--- config.mk ---
export PLATFORM = ihp-sg13g2
export DESIGN_NAME = jtag_tap_ctrl_flat
export DESIGN_NICKNAME = d
export VERILOG_FILES = /design/src/rtl/jtag_tap_ctrl_if.sv /design/src/rtl/jtag_tap_ctrl.sv /design/src/flat_wrapper.sv
export SDC_FILE = /design/constraint.sdc
export NUM_CORES = 1
export LEC_CHECK = 0
export BUFFER_PORTS_ARGS = -buffer_cell sg13g2_buf_4
export CAP_MARGIN = 30
export CORE_ASPECT_RATIO = 0.75
export CORE_MARGIN = 30
export CORE_UTILIZATION = 53
export DETAILED_ROUTE_END_ITERATION = 8
export GPL_TIMING_DRIVEN = 1
export PLACE_DENSITY = 0.77
export SLEW_MARGIN = 15
export SYNTH_ARGS = -nofsm -noshare
export SYNTH_HDL_FRONTEND = slang
export SYNTH_SLANG_ARGS = --single-unit
--- constraint.sdc ---
create_clock -name tck -period 0.89 [get_ports tck]
set_input_delay 0.1335 -clock tck [delete_from_list [all_inputs] [get_ports tck]]
set_output_delay 0.1335 -clock tck [all_outputs]
set_load 0.005 [all_outputs]
--- src/rtl/jtag_tap_ctrl_if.sv ---
// jtag_tap_ctrl_if: pin-side and chain-side signals of the JTAG TAP controller
interface jtag_tap_ctrl_if #(
    parameter int IR_WIDTH = 4,
    parameter int NUM_USER = 2
);
    logic                tms;
    logic                tdi;
    logic                tdo;
    logic                tdo_en;
    logic [IR_WIDTH-1:0] ir_out;
    logic                test_logic_reset;
    logic [NUM_USER-1:0] user_sel;
    logic                capture_dr;
    logic                shift_dr;
    logic                update_dr;
    logic [NUM_USER-1:0] tdo_user;

    modport master (
        output tms, tdi, tdo_user,
        input  tdo, tdo_en, ir_out, test_logic_reset, user_sel, capture_dr, shift_dr, update_dr
    );

    modport slave (
        input  tms, tdi, tdo_user,
        output tdo, tdo_en, ir_out, test_logic_reset, user_sel, capture_dr, shift_dr, update_dr
    );
endinterface

--- src/rtl/jtag_tap_ctrl.sv ---
// jtag_tap_ctrl: IEEE 1149.1 TAP state machine with IR, BYPASS, IDCODE and user-chain TDO mux
module jtag_tap_ctrl #(
    parameter int          IR_WIDTH      = 4,
    parameter logic [31:0] IDCODE_VALUE  = 32'h1000_0001,
    parameter int          IDCODE_OPCODE = 1,
    parameter int          NUM_USER      = 2,
    parameter int          USER_BASE     = 8
) (
    input  logic            tck,
    input  logic            trst_n,
    jtag_tap_ctrl_if.slave  jtag
);
    typedef enum logic [3:0] {
        TLR, RTI, SEL_DR, CAP_DR, SH_DR, EX1_DR, PA_DR, EX2_DR, UPD_DR,
        SEL_IR, CAP_IR, SH_IR, EX1_IR, PA_IR, EX2_IR, UPD_IR
    } state_t;

    localparam logic [IR_WIDTH-1:0] ID_OP = IR_WIDTH'(IDCODE_OPCODE);

    state_t              state_q, state_d;
    logic [IR_WIDTH-1:0] ir_sr_q, ir_q, ir_out_w;
    logic [31:0]         id_sr_q;
    logic                bypass_q, tdo_q, tdo_en_q, is_id, dr_bit;
    logic [NUM_USER-1:0] user_sel_w;

    // TAP state register
    always_ff @(posedge tck or negedge trst_n) begin
        if (!trst_n) state_q <= TLR;
        else         state_q <= state_d;
    end

    // 1149.1 TMS transition table
    always_comb begin
        state_d = state_q;
        case (state_q)
            TLR:    state_d = jtag.tms ? TLR    : RTI;
            RTI:    state_d = jtag.tms ? SEL_DR : RTI;
            SEL_DR: state_d = jtag.tms ? SEL_IR : CAP_DR;
            CAP_DR: state_d = jtag.tms ? EX1_DR : SH_DR;
            SH_DR:  state_d = jtag.tms ? EX1_DR : SH_DR;
            EX1_DR: state_d = jtag.tms ? UPD_DR : PA_DR;
            PA_DR:  state_d = jtag.tms ? EX2_DR : PA_DR;
            EX2_DR: state_d = jtag.tms ? UPD_DR : SH_DR;
            UPD_DR: state_d = jtag.tms ? SEL_DR : RTI;
            SEL_IR: state_d = jtag.tms ? TLR    : CAP_IR;
            CAP_IR: state_d = jtag.tms ? EX1_IR : SH_IR;
            SH_IR:  state_d = jtag.tms ? EX1_IR : SH_IR;
            EX1_IR: state_d = jtag.tms ? UPD_IR : PA_IR;
            PA_IR:  state_d = jtag.tms ? EX2_IR : PA_IR;
            EX2_IR: state_d = jtag.tms ? UPD_IR : SH_IR;
            UPD_IR: state_d = jtag.tms ? SEL_DR : RTI;
        endcase
    end

    // Instruction decode; the forced opcode in TLR makes the reload visible on the entering edge
    always_comb begin
        ir_out_w = state_q == TLR ? ID_OP : ir_q;
        is_id    = ir_out_w == ID_OP;
        for (int k = 0; k < NUM_USER; k++)
            user_sel_w[k] = !is_id && ir_out_w == IR_WIDTH'(USER_BASE + k);
        dr_bit = |user_sel_w ? |(user_sel_w & jtag.tdo_user) : is_id ? id_sr_q[0] : bypass_q;
    end

    // Capture/shift of the IR and internal DR shift registers; they hold in Exit/Pause
    always_ff @(posedge tck or negedge trst_n) begin
        if (!trst_n) begin
            ir_sr_q  <= '0;
            id_sr_q  <= '0;
            bypass_q <= 1'b0;
        end else begin
            if (state_q == CAP_IR)     ir_sr_q <= IR_WIDTH'(1);
            else if (state_q == SH_IR) ir_sr_q <= {jtag.tdi, ir_sr_q[IR_WIDTH-1:1]};
            if (state_q == CAP_DR) begin
                id_sr_q  <= IDCODE_VALUE;
                bypass_q <= 1'b0;
            end else if (state_q == SH_DR) begin
                id_sr_q  <= {jtag.tdi, id_sr_q[31:1]};
                bypass_q <= jtag.tdi;
            end
        end
    end

    // Falling-edge IR update and TDO retiming
    always_ff @(negedge tck or negedge trst_n) begin
        if (!trst_n) begin
            ir_q     <= ID_OP;
            tdo_q    <= 1'b0;
            tdo_en_q <= 1'b0;
        end else begin
            ir_q     <= state_q == UPD_IR ? ir_sr_q : state_q == TLR ? ID_OP : ir_q;
            tdo_en_q <= state_q == SH_IR || state_q == SH_DR;
            tdo_q    <= state_q == SH_IR ? ir_sr_q[0] : state_q == SH_DR ? dr_bit : tdo_q;
        end
    end

    assign jtag.tdo              = tdo_q;
    assign jtag.tdo_en           = tdo_en_q;
    assign jtag.ir_out           = ir_out_w;
    assign jtag.test_logic_reset = state_q == TLR;
    assign jtag.user_sel         = user_sel_w;
    assign jtag.capture_dr       = state_q == CAP_DR && |user_sel_w;
    assign jtag.shift_dr         = state_q == SH_DR && |user_sel_w;
    assign jtag.update_dr        = state_q == UPD_DR && |user_sel_w;
endmodule

--- src/flat_wrapper.sv ---
// flat-port wrapper written by rule: the top's interface ports become plain ports
module jtag_tap_ctrl_flat 
#(
    parameter int          IR_WIDTH      = 4,
    parameter logic [31:0] IDCODE_VALUE  = 32'h1000_0001,
    parameter int          IDCODE_OPCODE = 1,
    parameter int          NUM_USER      = 2,
    parameter int          USER_BASE     = 8
)
  (tck, trst_n, jtag_tms, jtag_tdi, jtag_tdo_user, jtag_tdo, jtag_tdo_en, jtag_ir_out, jtag_test_logic_reset, jtag_user_sel, jtag_capture_dr, jtag_shift_dr, jtag_update_dr);
  jtag_tap_ctrl_if #(.IR_WIDTH(IR_WIDTH), .NUM_USER(NUM_USER)) jtag_i ();
  input  logic tck;
  input  logic trst_n;
  input wire logic [$bits(jtag_i.tms)-1:0] jtag_tms;
  input wire logic [$bits(jtag_i.tdi)-1:0] jtag_tdi;
  input wire logic [$bits(jtag_i.tdo_user)-1:0] jtag_tdo_user;
  output wire logic [$bits(jtag_i.tdo)-1:0] jtag_tdo;
  output wire logic [$bits(jtag_i.tdo_en)-1:0] jtag_tdo_en;
  output wire logic [$bits(jtag_i.ir_out)-1:0] jtag_ir_out;
  output wire logic [$bits(jtag_i.test_logic_reset)-1:0] jtag_test_logic_reset;
  output wire logic [$bits(jtag_i.user_sel)-1:0] jtag_user_sel;
  output wire logic [$bits(jtag_i.capture_dr)-1:0] jtag_capture_dr;
  output wire logic [$bits(jtag_i.shift_dr)-1:0] jtag_shift_dr;
  output wire logic [$bits(jtag_i.update_dr)-1:0] jtag_update_dr;
  assign jtag_i.tms = jtag_tms;
  assign jtag_i.tdi = jtag_tdi;
  assign jtag_i.tdo_user = jtag_tdo_user;
  assign jtag_tdo = jtag_i.tdo;
  assign jtag_tdo_en = jtag_i.tdo_en;
  assign jtag_ir_out = jtag_i.ir_out;
  assign jtag_test_logic_reset = jtag_i.test_logic_reset;
  assign jtag_user_sel = jtag_i.user_sel;
  assign jtag_capture_dr = jtag_i.capture_dr;
  assign jtag_shift_dr = jtag_i.shift_dr;
  assign jtag_update_dr = jtag_i.update_dr;
  jtag_tap_ctrl #(.IR_WIDTH(IR_WIDTH), .IDCODE_VALUE(IDCODE_VALUE), .IDCODE_OPCODE(IDCODE_OPCODE), .NUM_USER(NUM_USER), .USER_BASE(USER_BASE)) u_core (.tck(tck), .trst_n(trst_n), .jtag(jtag_i));
endmodule
## Word level (Yosys, flattened, before mapping)

Index checks and enable logic that the tools add are counted.

- Equal/unequal tests: 18
- Reductions and logical operators: 16
- Bitwise gates (word level): 1
- Multiplexer cells: 25

Operators with widths:

| kind | number |
|---|---|
| $mux W32 | 2 |
| $pmux W4 S12 | 1 |
| $eq A4 B4 Y1 const B | 10 |
| $mux W4 | 8 |
| $eq A4 B3 Y1 const B | 4 |
| $mux W1 | 9 |
| $eq A4 B1 Y1 const B | 2 |
| $eq A4 B2 Y1 const B | 2 |
| $reduce_or A2 Y1 | 4 |
| $mux W2 | 3 |
| $mux W3 | 2 |
| $reduce_bool A2 Y1 | 3 |
| $logic_and A1 B1 Y1 | 5 |
| $logic_not A4 Y1 | 1 |
| $reduce_or A3 Y1 | 1 |
| $and A2 B2 Y2 | 1 |
| $logic_not A1 Y1 | 1 |
| $logic_or A1 B1 Y1 | 1 |

- Output and inout bits: 12
- Input bits: 6
- Word-level logic and storage cells: 67
- Register bits: 47

## Depth between registers and ports, before layout

Gate-level depths: netlist of run 1.

- Depth in word-level cells: 10
- Mapped depth: 6

==> results of run 1 <==
state kept, by name, summed over array words and instances, names as in the netlist:
register / count
u_core.ir_sr_q: 4
u_core.id_sr_q: 32
u_core.jtag.tdo: 1
u_core.ir_q: 4
u_core.jtag.tdo_en: 1
u_core.state_q: 4
worst min-delay path, cell delays in order:
cell and delay (ns):
buf_4 0.06, nand2_2 0.04, a21oi_2 0.04
cell families after synthesis:
family	Yosys count	synth area share, %
simple gates	119	23.3
xor+xnor	1	0.349
flops	46	54.1
mux	5	2.18
buf+inv	28	7.06
compound gates	57	13.0
per-layer routing:
metal,vias to the layer above,wire (um)
Metal2,1061,5270
Metal4,4,755
Metal5,-,21
Metal3,130,3520
Metal1,1112,-
cell usage after synthesis, types with 2 or more instances:
cell | n | area share, %
buf_2 | 7 | 1.5
buf_4 | 2 | 0.70
nand3_1 | 3 | 0.65
or3_1 | 3 | 0.92
nor2_1 | 14 | 2.4
buf_1 | 4 | 0.70
a22oi_1 | 2 | 0.52
nand2_1 | 70 | 12
buf_8 | 5 | 2.8
nand2b_1 | 3 | 0.65
inv_1 | 10 | 1.3
a21oi_1 | 37 | 8.1
nor2b_1 | 4 | 0.87
nor3_2 | 2 | 0.78
a221oi_1 | 3 | 1.0
nor3_1 | 8 | 1.7
mux2_1 | 5 | 2.2
o21ai_1 | 14 | 3.1
dfrbpq_1 | 46 | 54
or2_1 | 2 | 0.44
and2_1 | 5 | 1.1
final timing paths:
path	from	to	slack (ns)
min reg2reg	u_core.id_sr_q[12]	u_core.id_sr_q[12]	0.29
max reg2reg	u_core.state_q[3]	u_core.jtag.tdo	-0.52
max	u_core.ir_q[1]	jtag_update_dr	-0.58
max in group asynchronous	trst_n	u_core.id_sr_q[24]	0.25
min	jtag_tdi	u_core.id_sr_q[31]	0.07
min in group asynchronous	trst_n	u_core.id_sr_q[31]	0.33
final cells by class:
| cell class | count | area, um^2 | area share, % |
|---|---|---|---|
| flip-flops and latches | 46 | 2270 | 36.1 |
| multi-input cells | 182 | 1990 | 31.7 |
| repair buffers | 115 | 1790 | 28.4 |
| clock buffers | 11 | 145 | 2.31 |
| inverters | 9 | 50.8 | 0.808 |
| clock inverters | 8 | 43.5 | 0.692 |
timing repair:
| action | CTS | global route |
|---|---|---|
| pin swaps | 12 | 33 |
| resized for setup | 71 | 113 |
| setup endpoints to repair | 56 | 56 |
| setup buffers | 17 | 21 |
through the flow:
step / hold WS (ns) / total power, mW / setup WS [ns] / setup TNS, ns
floorplan: 0.231 / 5.21 / -0.444 / -2.64
global placement: 0.274 / 5.91 / -0.369 / -8.80
detailed placement: 0.280 / 5.97 / -0.451 / -10.44
CTS: 0.0566 / 7.43 / -0.552 / -11.23
global route: 0.0503 / 9.17 / -0.659 / -17.44
finish: 0.0699 / 8.82 / -0.580 / -15.28
power by group:
group	total [mW]	switching, mW	internal (mW)
logic	4.13	1.72	2.40
clock network	0.937	0.512	0.425
registers	3.76	0.262	3.50
==> out/qor.log, run 1 <==
qor: worst_setup_path.critPathMaxStageDelay 0.20 ns
qor: cells_and_area.fillers 248
qor: floorplanning.rows 20
qor: worst_setup_path.timing.setup.critical_path_class reg2out
qor: cells_and_area.syn2layout_area_growth 51.0%
qor: floorplanning.dieWidth 162 um
qor: worst_setup_path.worstPathRequired 0.76 ns
qor: global_routing.global_route.overflow_total 0
qor: clock_network.cts.reportedPaths.clkPinSlew 0.05 ns
qor: place.count_of_input_and_output_buffers 17
qor: floorplanning.floorplan.die.height 137 um
qor: global_routing.grt_util_all_layers 5.03%
qor: clock_network.numCtsBuffers 9
qor: yosys.main_flop_type_after_synthesis dfrbpq_1
qor: timing.setup_viol 52
qor: global_routing.grt_util_metal2 13.7%
qor: detailed_routing.postRouteWirelength 9560 um
qor: yosys.synthesis.instances 256
qor: floorplanning.taps 0
qor: yosys.postSynthNetCount 262
qor: cells_and_area.final_common_cell buf_1
qor: detailed_routing.drt-pass1-iter-count 4
qor: worst_setup_path.cp-start-kind register
qor: timing.rsz_0062_raised_after_global_routing yes
qor: cells_and_area.leading_cell_types_in_the_layout_fill_and_taps_excluded buf_1 (51), nand2_2 (45), dfrbpq_1 (37)
qor: timing.postLayoutSetupSlackWorst -0.580 ns
qor: detailed_routing.drt-wirelength-per-cell 25.8 um
qor: yosys.synth.yosys.seq_area_share 54.1%
qor: cells_and_area.fin_util 81.7%
qor: cells_and_area.final_area 6290 um^2
qor: place.placed_cell_area 4830 um^2
qor: worst_setup_path.critical_path.top_delay_family simple AND/OR/NAND/NOR gates
qor: global_routing.grt_util_metal4 0.126%
qor: outcome.failed_checks setup timing
qor: yosys.synth_cell_types 28
qor: clock_network.clock_tree.htree_level_count 3
qor: cells_and_area.drive_above_1_share 47.2%
qor: global_routing.grt_max_degree 9
qor: outcome.status finished, violations left
qor: cells_and_area.finalNonFillerCells 371
qor: clock_network.cts_num_sinks 46
qor: floorplanning.i_o_pin_count 18
qor: worst_setup_path.critPathSlowestCell dfrbpq_1
qor: timing.finalClockSkew 0.0114 ns
qor: detailed_routing.dr_total_vias 2307
qor: clock_network.post_cts_hold_buffer_count 0
qor: detailed_routing.detail_route.drc_violations 0
qor: worst_setup_path.timing.critical_path.arrival 1.34 ns
qor: yosys.synth_area 4160 um^2
qor: detailed_routing.drt-initial-drc-count 164
qor: pwr.power.ir.vdd_worst 0.0229 V
qor: min_path.timing.hold.worst_path_depth 3
qor: worst_setup_path.endpoint_kind primary output
qor: pwr.power.leakage 159 nW
qor: global_routing.antenna_found_initial 0
qor: worst_setup_path.worst_path_buf_inv 1
qor: clock_network.cts-root-to-sink-buffers 2
qor: clock_network.cts.root.buffer_cell buf_4
qor: detailed_routing.via_count_normalized_by_instance_count 6.22
qor: yosys.synthesized_area_per_cell 16.3 um^2
qor: worst_setup_path.r2r.worst_path.cells 4
qor: clock_network.insertion_delay 0.24 ns
qor: global_routing.grt_use_metal3 7.13%
qor: yosys.postSynthRegisterBits 46
qor: timing.worst-slew-pin-transition 0.240 ns
qor: global_routing.grt_pass1_wl 12500 um
qor: timing.final_max_slew_viol_count 0
qor: pwr.power_per_cell_area 1400 nW/um^2
qor: global_routing.grt_pass1_vias 2068
qor: min_path.hold_path.class in2reg
qor: place.dp_cells 326
qor: timing.max_slew_margin 90.4%
qor: place.dp_hpwl 5810 um
qor: worst_setup_path.crit_path_max_fanout 2
qor: yosys.synthesis.yosys.warnings 1
qor: worst_setup_path.crit_path_cell_trace nor2_2, nand2_2, nor4_2, buf_4
qor: floorplanning.dieArea 22200 um^2
qor: place.gp_congestion 0.504
qor: cells_and_area.finalNetCount 375
qor: cells_and_area.antenna-diode-count 0
qor: job.maximum_capacitance_violations 0
qor: timing.finalHoldViolCount 0
qor: floorplanning.core_area 7690 um^2
qor: timing.number_of_max_fanout_violations_in_the_final_report 0
qor: detailed_routing.antenna_viol_nets_final 0
qor: global_routing.top_usage_layer Metal2
qor: clock_network.cts_tree built
qor: floorplanning.starting_density_of_the_core 54.1%
qor: worst_setup_path.cp.depth 4
Power figures use the tool's default switching activity.
==> run 2: changes to the inputs <==
--- a/config.mk
+++ b/config.mk
@@ -7,12 +7,13 @@
 export LEC_CHECK = 0
 export BUFFER_PORTS_ARGS = -buffer_cell sg13g2_buf_4
 export CAP_MARGIN = 30
+export CELL_PAD_IN_SITES_DETAIL_PLACEMENT = 1
+export CELL_PAD_IN_SITES_GLOBAL_PLACEMENT = 2
 export CORE_ASPECT_RATIO = 0.75
-export CORE_MARGIN = 30
-export CORE_UTILIZATION = 53
+export CORE_UTILIZATION = 36
 export DETAILED_ROUTE_END_ITERATION = 8
 export GPL_TIMING_DRIVEN = 1
-export PLACE_DENSITY = 0.77
+export PLACE_DENSITY_LB_ADDON = 0.1
 export SLEW_MARGIN = 15
 export SYNTH_ARGS = -nofsm -noshare
 export SYNTH_HDL_FRONTEND = slang
==> run 2 against run 1 <==
The run still ends with setup timing unresolved. Cell area fell by 0.84%. Critical path depth rose by 1. Clock power rose by 4.4%.
==> out/qor.log, run 2 (synthesized netlist as in run 1, its figures left out) <==
qor: detailed_routing.dr_wl_metal4 39 um [-95%]
qor: clock_network.numCtsBuffers 9 [unchanged]
qor: floorplanning.dieArea 20400 um^2 [-8.1%]
qor: floorplanning.core_area 11200 um^2 [+46%]
qor: cells_and_area.syn2layout_area_growth 49.8%
qor: detailed_routing.antenna_viol_nets_final 0 [unchanged]
qor: place.dp_cells 323 [-0.92%]
qor: detailed_routing.detail_route.drc_violations 0 [unchanged]
qor: timing.worst-slew-pin-transition 0.203 ns [-0.0374 ns]
qor: cells_and_area.fin_util 55.5% [-26 points]
qor: worst_setup_path.crit_path_cell_trace and2_1, nand2_2, buf_8, nor2_2, buf_4
qor: clock_network.clock_tree.htree_level_count 3 [unchanged]
qor: global_routing.grt_pass1_vias 2276 [+10%]
qor: floorplanning.i_o_pin_count 18 [unchanged]
qor: cells_and_area.antenna-diode-count 0 [unchanged]
qor: outcome.status finished, violations left
qor: timing.number_of_max_fanout_violations_in_the_final_report 0 [unchanged]
qor: timing.postLayoutSetupSlackWorst -0.536 ns [+0.0448 ns]
qor: timing.fin_setup_tns -13.30 ns [+1.97 ns]
qor: clock_network.cts.root.buffer_cell buf_4
qor: worst_setup_path.critical_path.top_delay_family simple AND/OR/NAND/NOR gates
qor: floorplanning.rows 24 [+20%]
qor: place.placed_cell_area 4940 um^2 [+2.3%]
qor: worst_setup_path.cp.depth 5 [+1]
qor: detailed_routing.via_count_normalized_by_instance_count 5.65 [-9.1%]
qor: worst_setup_path.critPathSlowestCell dfrbpq_2
qor: timing.rsz_0062_raised_after_global_routing yes
qor: outcome.failed_checks setup timing
qor: floorplanning.dieWidth 159 um [-1.9%]
qor: cells_and_area.flip_flop_count_of_the_largest_register_after_layout 32 [unchanged]
qor: worst_setup_path.critPathMaxStageDelay 0.18 ns [-0.02 ns]
qor: worst_setup_path.r2r.worst_path.cells 4 [unchanged]
qor: worst_setup_path.timing.setup.critical_path_class reg2out
qor: min_path.timing.hold.worst_path_depth 3 [unchanged]
qor: clock_network.cts.reportedPaths.clkPinSlew 0.05 ns [about the same]
qor: detailed_routing.wl_metal2 5140 um [-2.4%]
qor: global_routing.global_route.overflow_total 0 [unchanged]
qor: clock_network.cts_num_sinks 46 [unchanged]
qor: clock_network.post_cts_hold_buffer_count 0 [unchanged]
qor: cells_and_area.final_common_cell buf_1
qor: worst_setup_path.timing.critical_path.arrival 1.29 ns [-0.05 ns]
qor: detailed_routing.dr_total_vias 2052 [-11%]
qor: cells_and_area.final_area 6240 um^2 [-0.84%]
qor: global_routing.grt_pass1_wl 14800 um [+18%]
qor: timing.whs 0.0606 ns [-0.00927 ns]
qor: detailed_routing.drt-initial-drc-count 90 [-45%]
qor: pwr.p_total 8.94 mW [+1.3%]
qor: timing.finalHoldViolCount 0 [unchanged]
qor: clock_network.cts_tree built
qor: min_path.worstHoldStart jtag_tdi
qor: global_routing.antenna_found_initial 0 [unchanged]
qor: timing.max_slew_margin 91.9% [+1.5 points]
qor: worst_setup_path.worst_path_buf_inv 2 [+1]
qor: pwr.power.ir.vdd_worst 0.0155 V [-32%]
qor: floorplanning.floorplan.die.height 128 um [-6.3%]
qor: worst_setup_path.crit_path_max_fanout 4 [+2]
qor: worst_setup_path.cp-start-kind register
qor: floorplanning.taps 0 [unchanged]
qor: place.detailedPlace.worstSlack -0.416 ns [+0.0353 ns]
qor: min_path.hold_path.class in2reg
qor: worst_setup_path.r2r-end u_core.jtag.tdo
qor: timing.finalClockSkew 0.00638 ns [-0.00507 ns]
qor: cells_and_area.finalNetCount 365 [-2.7%]
qor: floorplanning.starting_density_of_the_core 37.1% [-17 points]
qor: global_routing.grt_util_all_layers 6.45% [+1.4 points]
qor: pwr.power_per_cell_area 1430 nW/um^2 [+2.2%]
qor: detailed_routing.metal3_length 4210 um [+20%]
qor: clock_network.cts-root-to-sink-buffers 2 [unchanged]
qor: cells_and_area.drive_above_1_share 44.9% [-2.3 points]
qor: timing.final_max_slew_viol_count 0 [unchanged]
qor: cells_and_area.leading_cell_types_in_the_layout_fill_and_taps_excluded buf_1 (44), nand2_2 (41), dfrbpq_1 (38)
qor: place.count_of_input_and_output_buffers 17 [unchanged]
qor: global_routing.grt_max_degree 9 [unchanged]
qor: cells_and_area.register_with_the_most_flip_flops u_core.id_sr_q
qor: job.maximum_capacitance_violations 0 [unchanged]
qor: worst_setup_path.setup.reg_to_reg.worst_slack -0.51 ns [about the same]
qor: place.gp_congestion 0.492 [-2.4%]
qor: detailed_routing.postRouteWirelength 9390 um [-1.8%]
qor: clock_network.insertion_delay 0.23 ns [about the same]
qor: detailed_routing.drt-wirelength-per-cell 25.9 um [+0.33%]
qor: worst_setup_path.worstPathRequired 0.76 ns [about the same]
qor: worst_setup_path.critical_path.reg2reg.startpoint u_core.state_q[1]
qor: cells_and_area.finalNonFillerCells 363 [-2.2%]
qor: place.dp_hpwl 6290 um [+8.4%]
qor: worst_setup_path.endpoint_kind primary output
qor: detailed_routing.drt-pass1-iter-count 4 [unchanged]
qor: timing.setup_viol 53 [+1.9%]
qor: min_path.hold_path_end u_core.id_sr_q[31]
qor: pwr.power.leakage 336 nW [+110%]
## run 2: cell types whose count changed in the layout (fill, tap and decap cells not counted), moves of 2 or more
cell     before  now
nand2_2      45   41
nor2_2        4    6
a21oi_1       5   16
buf_1        51   44
nand2_1      26   30
buf_8        27   33
nor2_1       10    8
buf_2        15    9
a21oi_2      32   21
## run 2: report_power, final
group | internal (mW) | switching [mW]
Sequential | 3.49 | 0.228
Combinational | 2.48 | 1.76
Clock | 0.451 | 0.527
Total | 6.42 | 2.51
## run 2: cell type report
cell class	count	area (um^2)
Clock buffer	13	160
Sequential cell	46	2270
Fill cell	721	5000
Timing Repair Buffer	105	1760
Inverter	9	61.7
Multi-Input combinational cell	182	1940
Clock inverter	8	43.5
## run 2: routing by layer
layer	track usage [%]	share of wire (%)	vias up
Metal5	0	0	-
Metal4	0	0.42	0
Metal3	10.4	45	6
Metal2	16.3	55	944
Metal1	-	-	1102
## run 2: worst max-delay path by stage
stage | from | end | slack (ns)
after floorplan | u_core.state_q[0] | u_core.jtag.tdo | -0.44
after global placement | u_core.state_q[2] | u_core.jtag.tdo | -0.38
after detailed placement | u_core.state_q[0] | u_core.jtag.tdo | -0.42
after CTS | u_core.ir_q[2] | jtag_capture_dr | -0.54
after global routing | u_core.ir_q[3] | jtag_user_sel[1] | -0.60
final | u_core.ir_q[3] | jtag_user_sel[1] | -0.54
## run 2: tightest hold or removal path, cell delays in order
cell and delay, ns:
buf_4 0.06, nand2_2 0.03, a21oi_1 0.04
## run 2: timing repair
| action | in CTS | in global routing |
|---|---|---|
| setup buffers | 19 | 18 |
| pin swaps | 20 | 14 |
| gates resized for setup | 97 | 69 |
| endpoints found under the setup margin | 55 | 55 |
==> run 3: changes to the inputs <==
--- a/config.mk
+++ b/config.mk
@@ -9,11 +9,11 @@
 export CAP_MARGIN = 30
 export CELL_PAD_IN_SITES_DETAIL_PLACEMENT = 1
 export CELL_PAD_IN_SITES_GLOBAL_PLACEMENT = 2
-export CORE_ASPECT_RATIO = 0.75
+export CORE_ASPECT_RATIO = 0.8
 export CORE_UTILIZATION = 36
 export DETAILED_ROUTE_END_ITERATION = 8
 export GPL_TIMING_DRIVEN = 1
-export PLACE_DENSITY_LB_ADDON = 0.1
+export PLACE_DENSITY = 0.79
 export SLEW_MARGIN = 15
 export SYNTH_ARGS = -nofsm -noshare
 export SYNTH_HDL_FRONTEND = slang
==> run 3 against run 2 <==
The run still ends with setup timing unresolved. Via count rose by 6.8%. Critical path depth unchanged. First-iteration DRC count up 74%. Final cell count rose by 1.7%. Non-clock buffer count is 6 higher.
==> out/qor.log, run 3 (synthesized netlist as in run 1, its figures left out) <==
qor: floorplanning.rows 25 [+4.2%]
qor: worst_setup_path.worst_path_buf_inv 2 [unchanged]
qor: timing.rsz_0062_raised_after_global_routing yes
qor: worst_setup_path.worstPathRequired 0.76 ns [about the same]
qor: clock_network.cts-root-to-sink-buffers 2 [unchanged]
qor: timing.whs 0.0748 ns [+0.0142 ns]
qor: cells_and_area.final_common_cell buf_1
qor: clock_network.cts.root.buffer_cell buf_4
qor: timing.worst-slew-pin-transition 0.193 ns [-0.00950 ns]
qor: cells_and_area.register_with_the_most_flip_flops u_core.id_sr_q
qor: cells_and_area.finalNonFillerCells 369 [+1.7%]
qor: cells_and_area.flip_flop_count_of_the_largest_register_after_layout 32 [unchanged]
qor: pwr.power.ir.vdd_worst 0.0211 V [+36%]
qor: detailed_routing.postRouteWirelength 10500 um [+12%]
qor: global_routing.grt_util_all_layers 6.22% [-0.23 points]
qor: worst_setup_path.timing.critical_path.arrival 1.32 ns [+0.03 ns]
qor: cells_and_area.antenna-diode-count 0 [unchanged]
qor: timing.setup_viol 57 [+7.5%]
qor: detailed_routing.metal3_length 3990 um [-5.1%]
qor: timing.number_of_max_fanout_violations_in_the_final_report 0 [unchanged]
qor: outcome.failed_checks setup timing
qor: cells_and_area.syn2layout_area_growth 57.4%
qor: cells_and_area.drive_above_1_share 48.2% [+3.3 points]
qor: global_routing.global_route.overflow_total 0 [unchanged]
qor: worst_setup_path.critPathMaxStageDelay 0.19 ns [about the same]
qor: place.dp_hpwl 6340 um [+0.77%]
qor: timing.finalClockSkew 0.0101 ns [+0.00377 ns]
qor: timing.max_slew_margin 92.3% [+0.38 points]
qor: worst_setup_path.critical_path.top_delay_family simple AND/OR/NAND/NOR gates
qor: detailed_routing.drt-pass1-iter-count 4 [unchanged]
qor: worst_setup_path.crit_path_cell_trace and2_1, nand2_2, buf_8, nor2_2, buf_4
qor: worst_setup_path.endpoint_kind primary output
qor: timing.postLayoutSetupSlackWorst -0.559 ns [-0.0234 ns]
qor: floorplanning.floorplan.die.height 131 um [+2.4%]
qor: worst_setup_path.timing.setup.critical_path_class reg2out
qor: floorplanning.core_area 11300 um^2 [+0.53%]
qor: pwr.p_total 9.18 mW [+2.7%]
qor: global_routing.grt_pass1_wl 14500 um [-2.1%]
qor: global_routing.grt_max_degree 9 [unchanged]
qor: timing.finalHoldViolCount 0 [unchanged]
qor: pwr.power.leakage 324 nW [-3.5%]
qor: global_routing.antenna_found_initial 0 [unchanged]
qor: min_path.hold_path.class in2reg
qor: detailed_routing.detail_route.drc_violations 0 [unchanged]
qor: worst_setup_path.critPathSlowestCell dfrbpq_2
qor: clock_network.cts_num_sinks 46 [unchanged]
qor: floorplanning.starting_density_of_the_core 36.9% [-0.20 points]
qor: detailed_routing.drt-wirelength-per-cell 28.5 um [+10%]
qor: outcome.status finished, violations left
qor: cells_and_area.finalNetCount 371 [+1.6%]
qor: worst_setup_path.crit_path_max_fanout 4 [unchanged]
qor: place.gp_congestion 0.494 [+0.39%]
qor: detailed_routing.dr_total_vias 2191 [+6.8%]
qor: detailed_routing.via_count_normalized_by_instance_count 5.94 [+5.0%]
qor: detailed_routing.drt-initial-drc-count 157 [+74%]
qor: detailed_routing.wl_metal2 6320 um [+23%]
qor: clock_network.cts_tree built
qor: clock_network.cts.reportedPaths.clkPinSlew 0.06 ns [about the same]
qor: floorplanning.i_o_pin_count 18 [unchanged]
qor: pwr.power_per_cell_area 1400 nW/um^2 [-2.2%]
qor: place.dp_cells 325 [+0.62%]
qor: cells_and_area.leading_cell_types_in_the_layout_fill_and_taps_excluded buf_1 (47), dfrbpq_1 (37), nand2_2 (36)
qor: worst_setup_path.cp-start-kind register
qor: timing.final_max_slew_viol_count 0 [unchanged]
qor: clock_network.numCtsBuffers 9 [unchanged]
qor: detailed_routing.dr_wl_metal4 207 um [+430%]
qor: detailed_routing.antenna_viol_nets_final 0 [unchanged]
qor: floorplanning.dieArea 20400 um^2 [-0.15%]
qor: global_routing.grt_pass1_vias 2320 [+1.9%]
qor: job.maximum_capacitance_violations 0 [unchanged]
qor: floorplanning.taps 0 [unchanged]
qor: clock_network.insertion_delay 0.24 ns [about the same]
qor: clock_network.clock_tree.htree_level_count 3 [unchanged]
qor: floorplanning.dieWidth 155 um [-2.5%]
qor: place.count_of_input_and_output_buffers 17 [unchanged]
run 3: changes by cell type in the layout (fill, tap and decap cells not counted), sizes merged:
cell,change
buf,+6
run 3: final cells by class:
cell class	count	area, um^2
Inverter	9	56.2
Clock inverter	8	43.5
Multi-Input combinational cell	182	2000
Timing Repair Buffer	111	2030
Clock buffer	13	160
Fill cell	713	4740
Sequential cell	46	2270
run 3: worst register-to-register path, stage by stage (launching register included):
cell and delay, ns:
dfrbpq_2 0.24, buf_1 0.11, nand2b_2 0.07, or3_1 0.20
buf_8 0.10, buf_16 0.08, o21ai_1 0.05
run 3: timing repair:
action | in CTS | in global routing
pin swaps | 15 | 32
endpoints found under the setup margin | 58 | 58
setup buffers | 18 | 21
hold buffers | 0 | 0
resized for setup | 72 | 121
run 3: path summary, 6_finish.rpt:
| check | start | endpoint | slack, ns | cells after the start |
|---|---|---|---|---|
| setup / recovery | u_core.ir_q[3] | jtag_user_sel[0] | -0.56 | 5 |
| hold / removal | jtag_tdi | u_core.id_sr_q[31] | 0.07 | 3 |
| max in group asynchronous | trst_n | u_core.jtag.tdo_en | 0.24 | 2 |
| setup reg to reg | u_core.state_q[2] | u_core.jtag.tdo_en | -0.55 | 6 |
| min in group asynchronous | trst_n | u_core.state_q[3] | 0.17 | 2 |
| hold reg to reg | u_core.id_sr_q[13] | u_core.id_sr_q[13] | 0.29 | 2 |
run 3: power by group:
| part | internal [mW] | switching, mW | total, mW |
|---|---|---|---|
| Clock | 0.451 | 0.545 | 0.996 |
| Combinational | 2.62 | 1.83 | 4.44 |
| Sequential | 3.49 | 0.251 | 3.74 |
| Total | 6.56 | 2.62 | 9.18 |
run 3: routing by layer:
metal / vias up / GRT usage [%] / share of wire [%]
Metal4: 0 / 0.266 / 2.0
Metal1: 1115 / - / -
Metal2: 1045 / 16.4 / 60
Metal5: - / 0 / 0
Metal3: 31 / 9.06 / 38
run 3: per-stage QoR:
stage | area [um^2] | setup TNS (ns) | setup slack, ns | utilization [%]
3_5_place_dp | 4870 | -9.07 | -0.446 | 43.1
5_1_grt | 6550 | -20.25 | -0.622 | 58.0
6_report | 6550 | -16.71 | -0.559 | 58.0
3_3_place_gp | 4870 | -7.61 | -0.371 | 43.1
4_1_cts | 5570 | -11.71 | -0.540 | 49.3
2_1_floorplan | 4240 | -2.64 | -0.444 | -
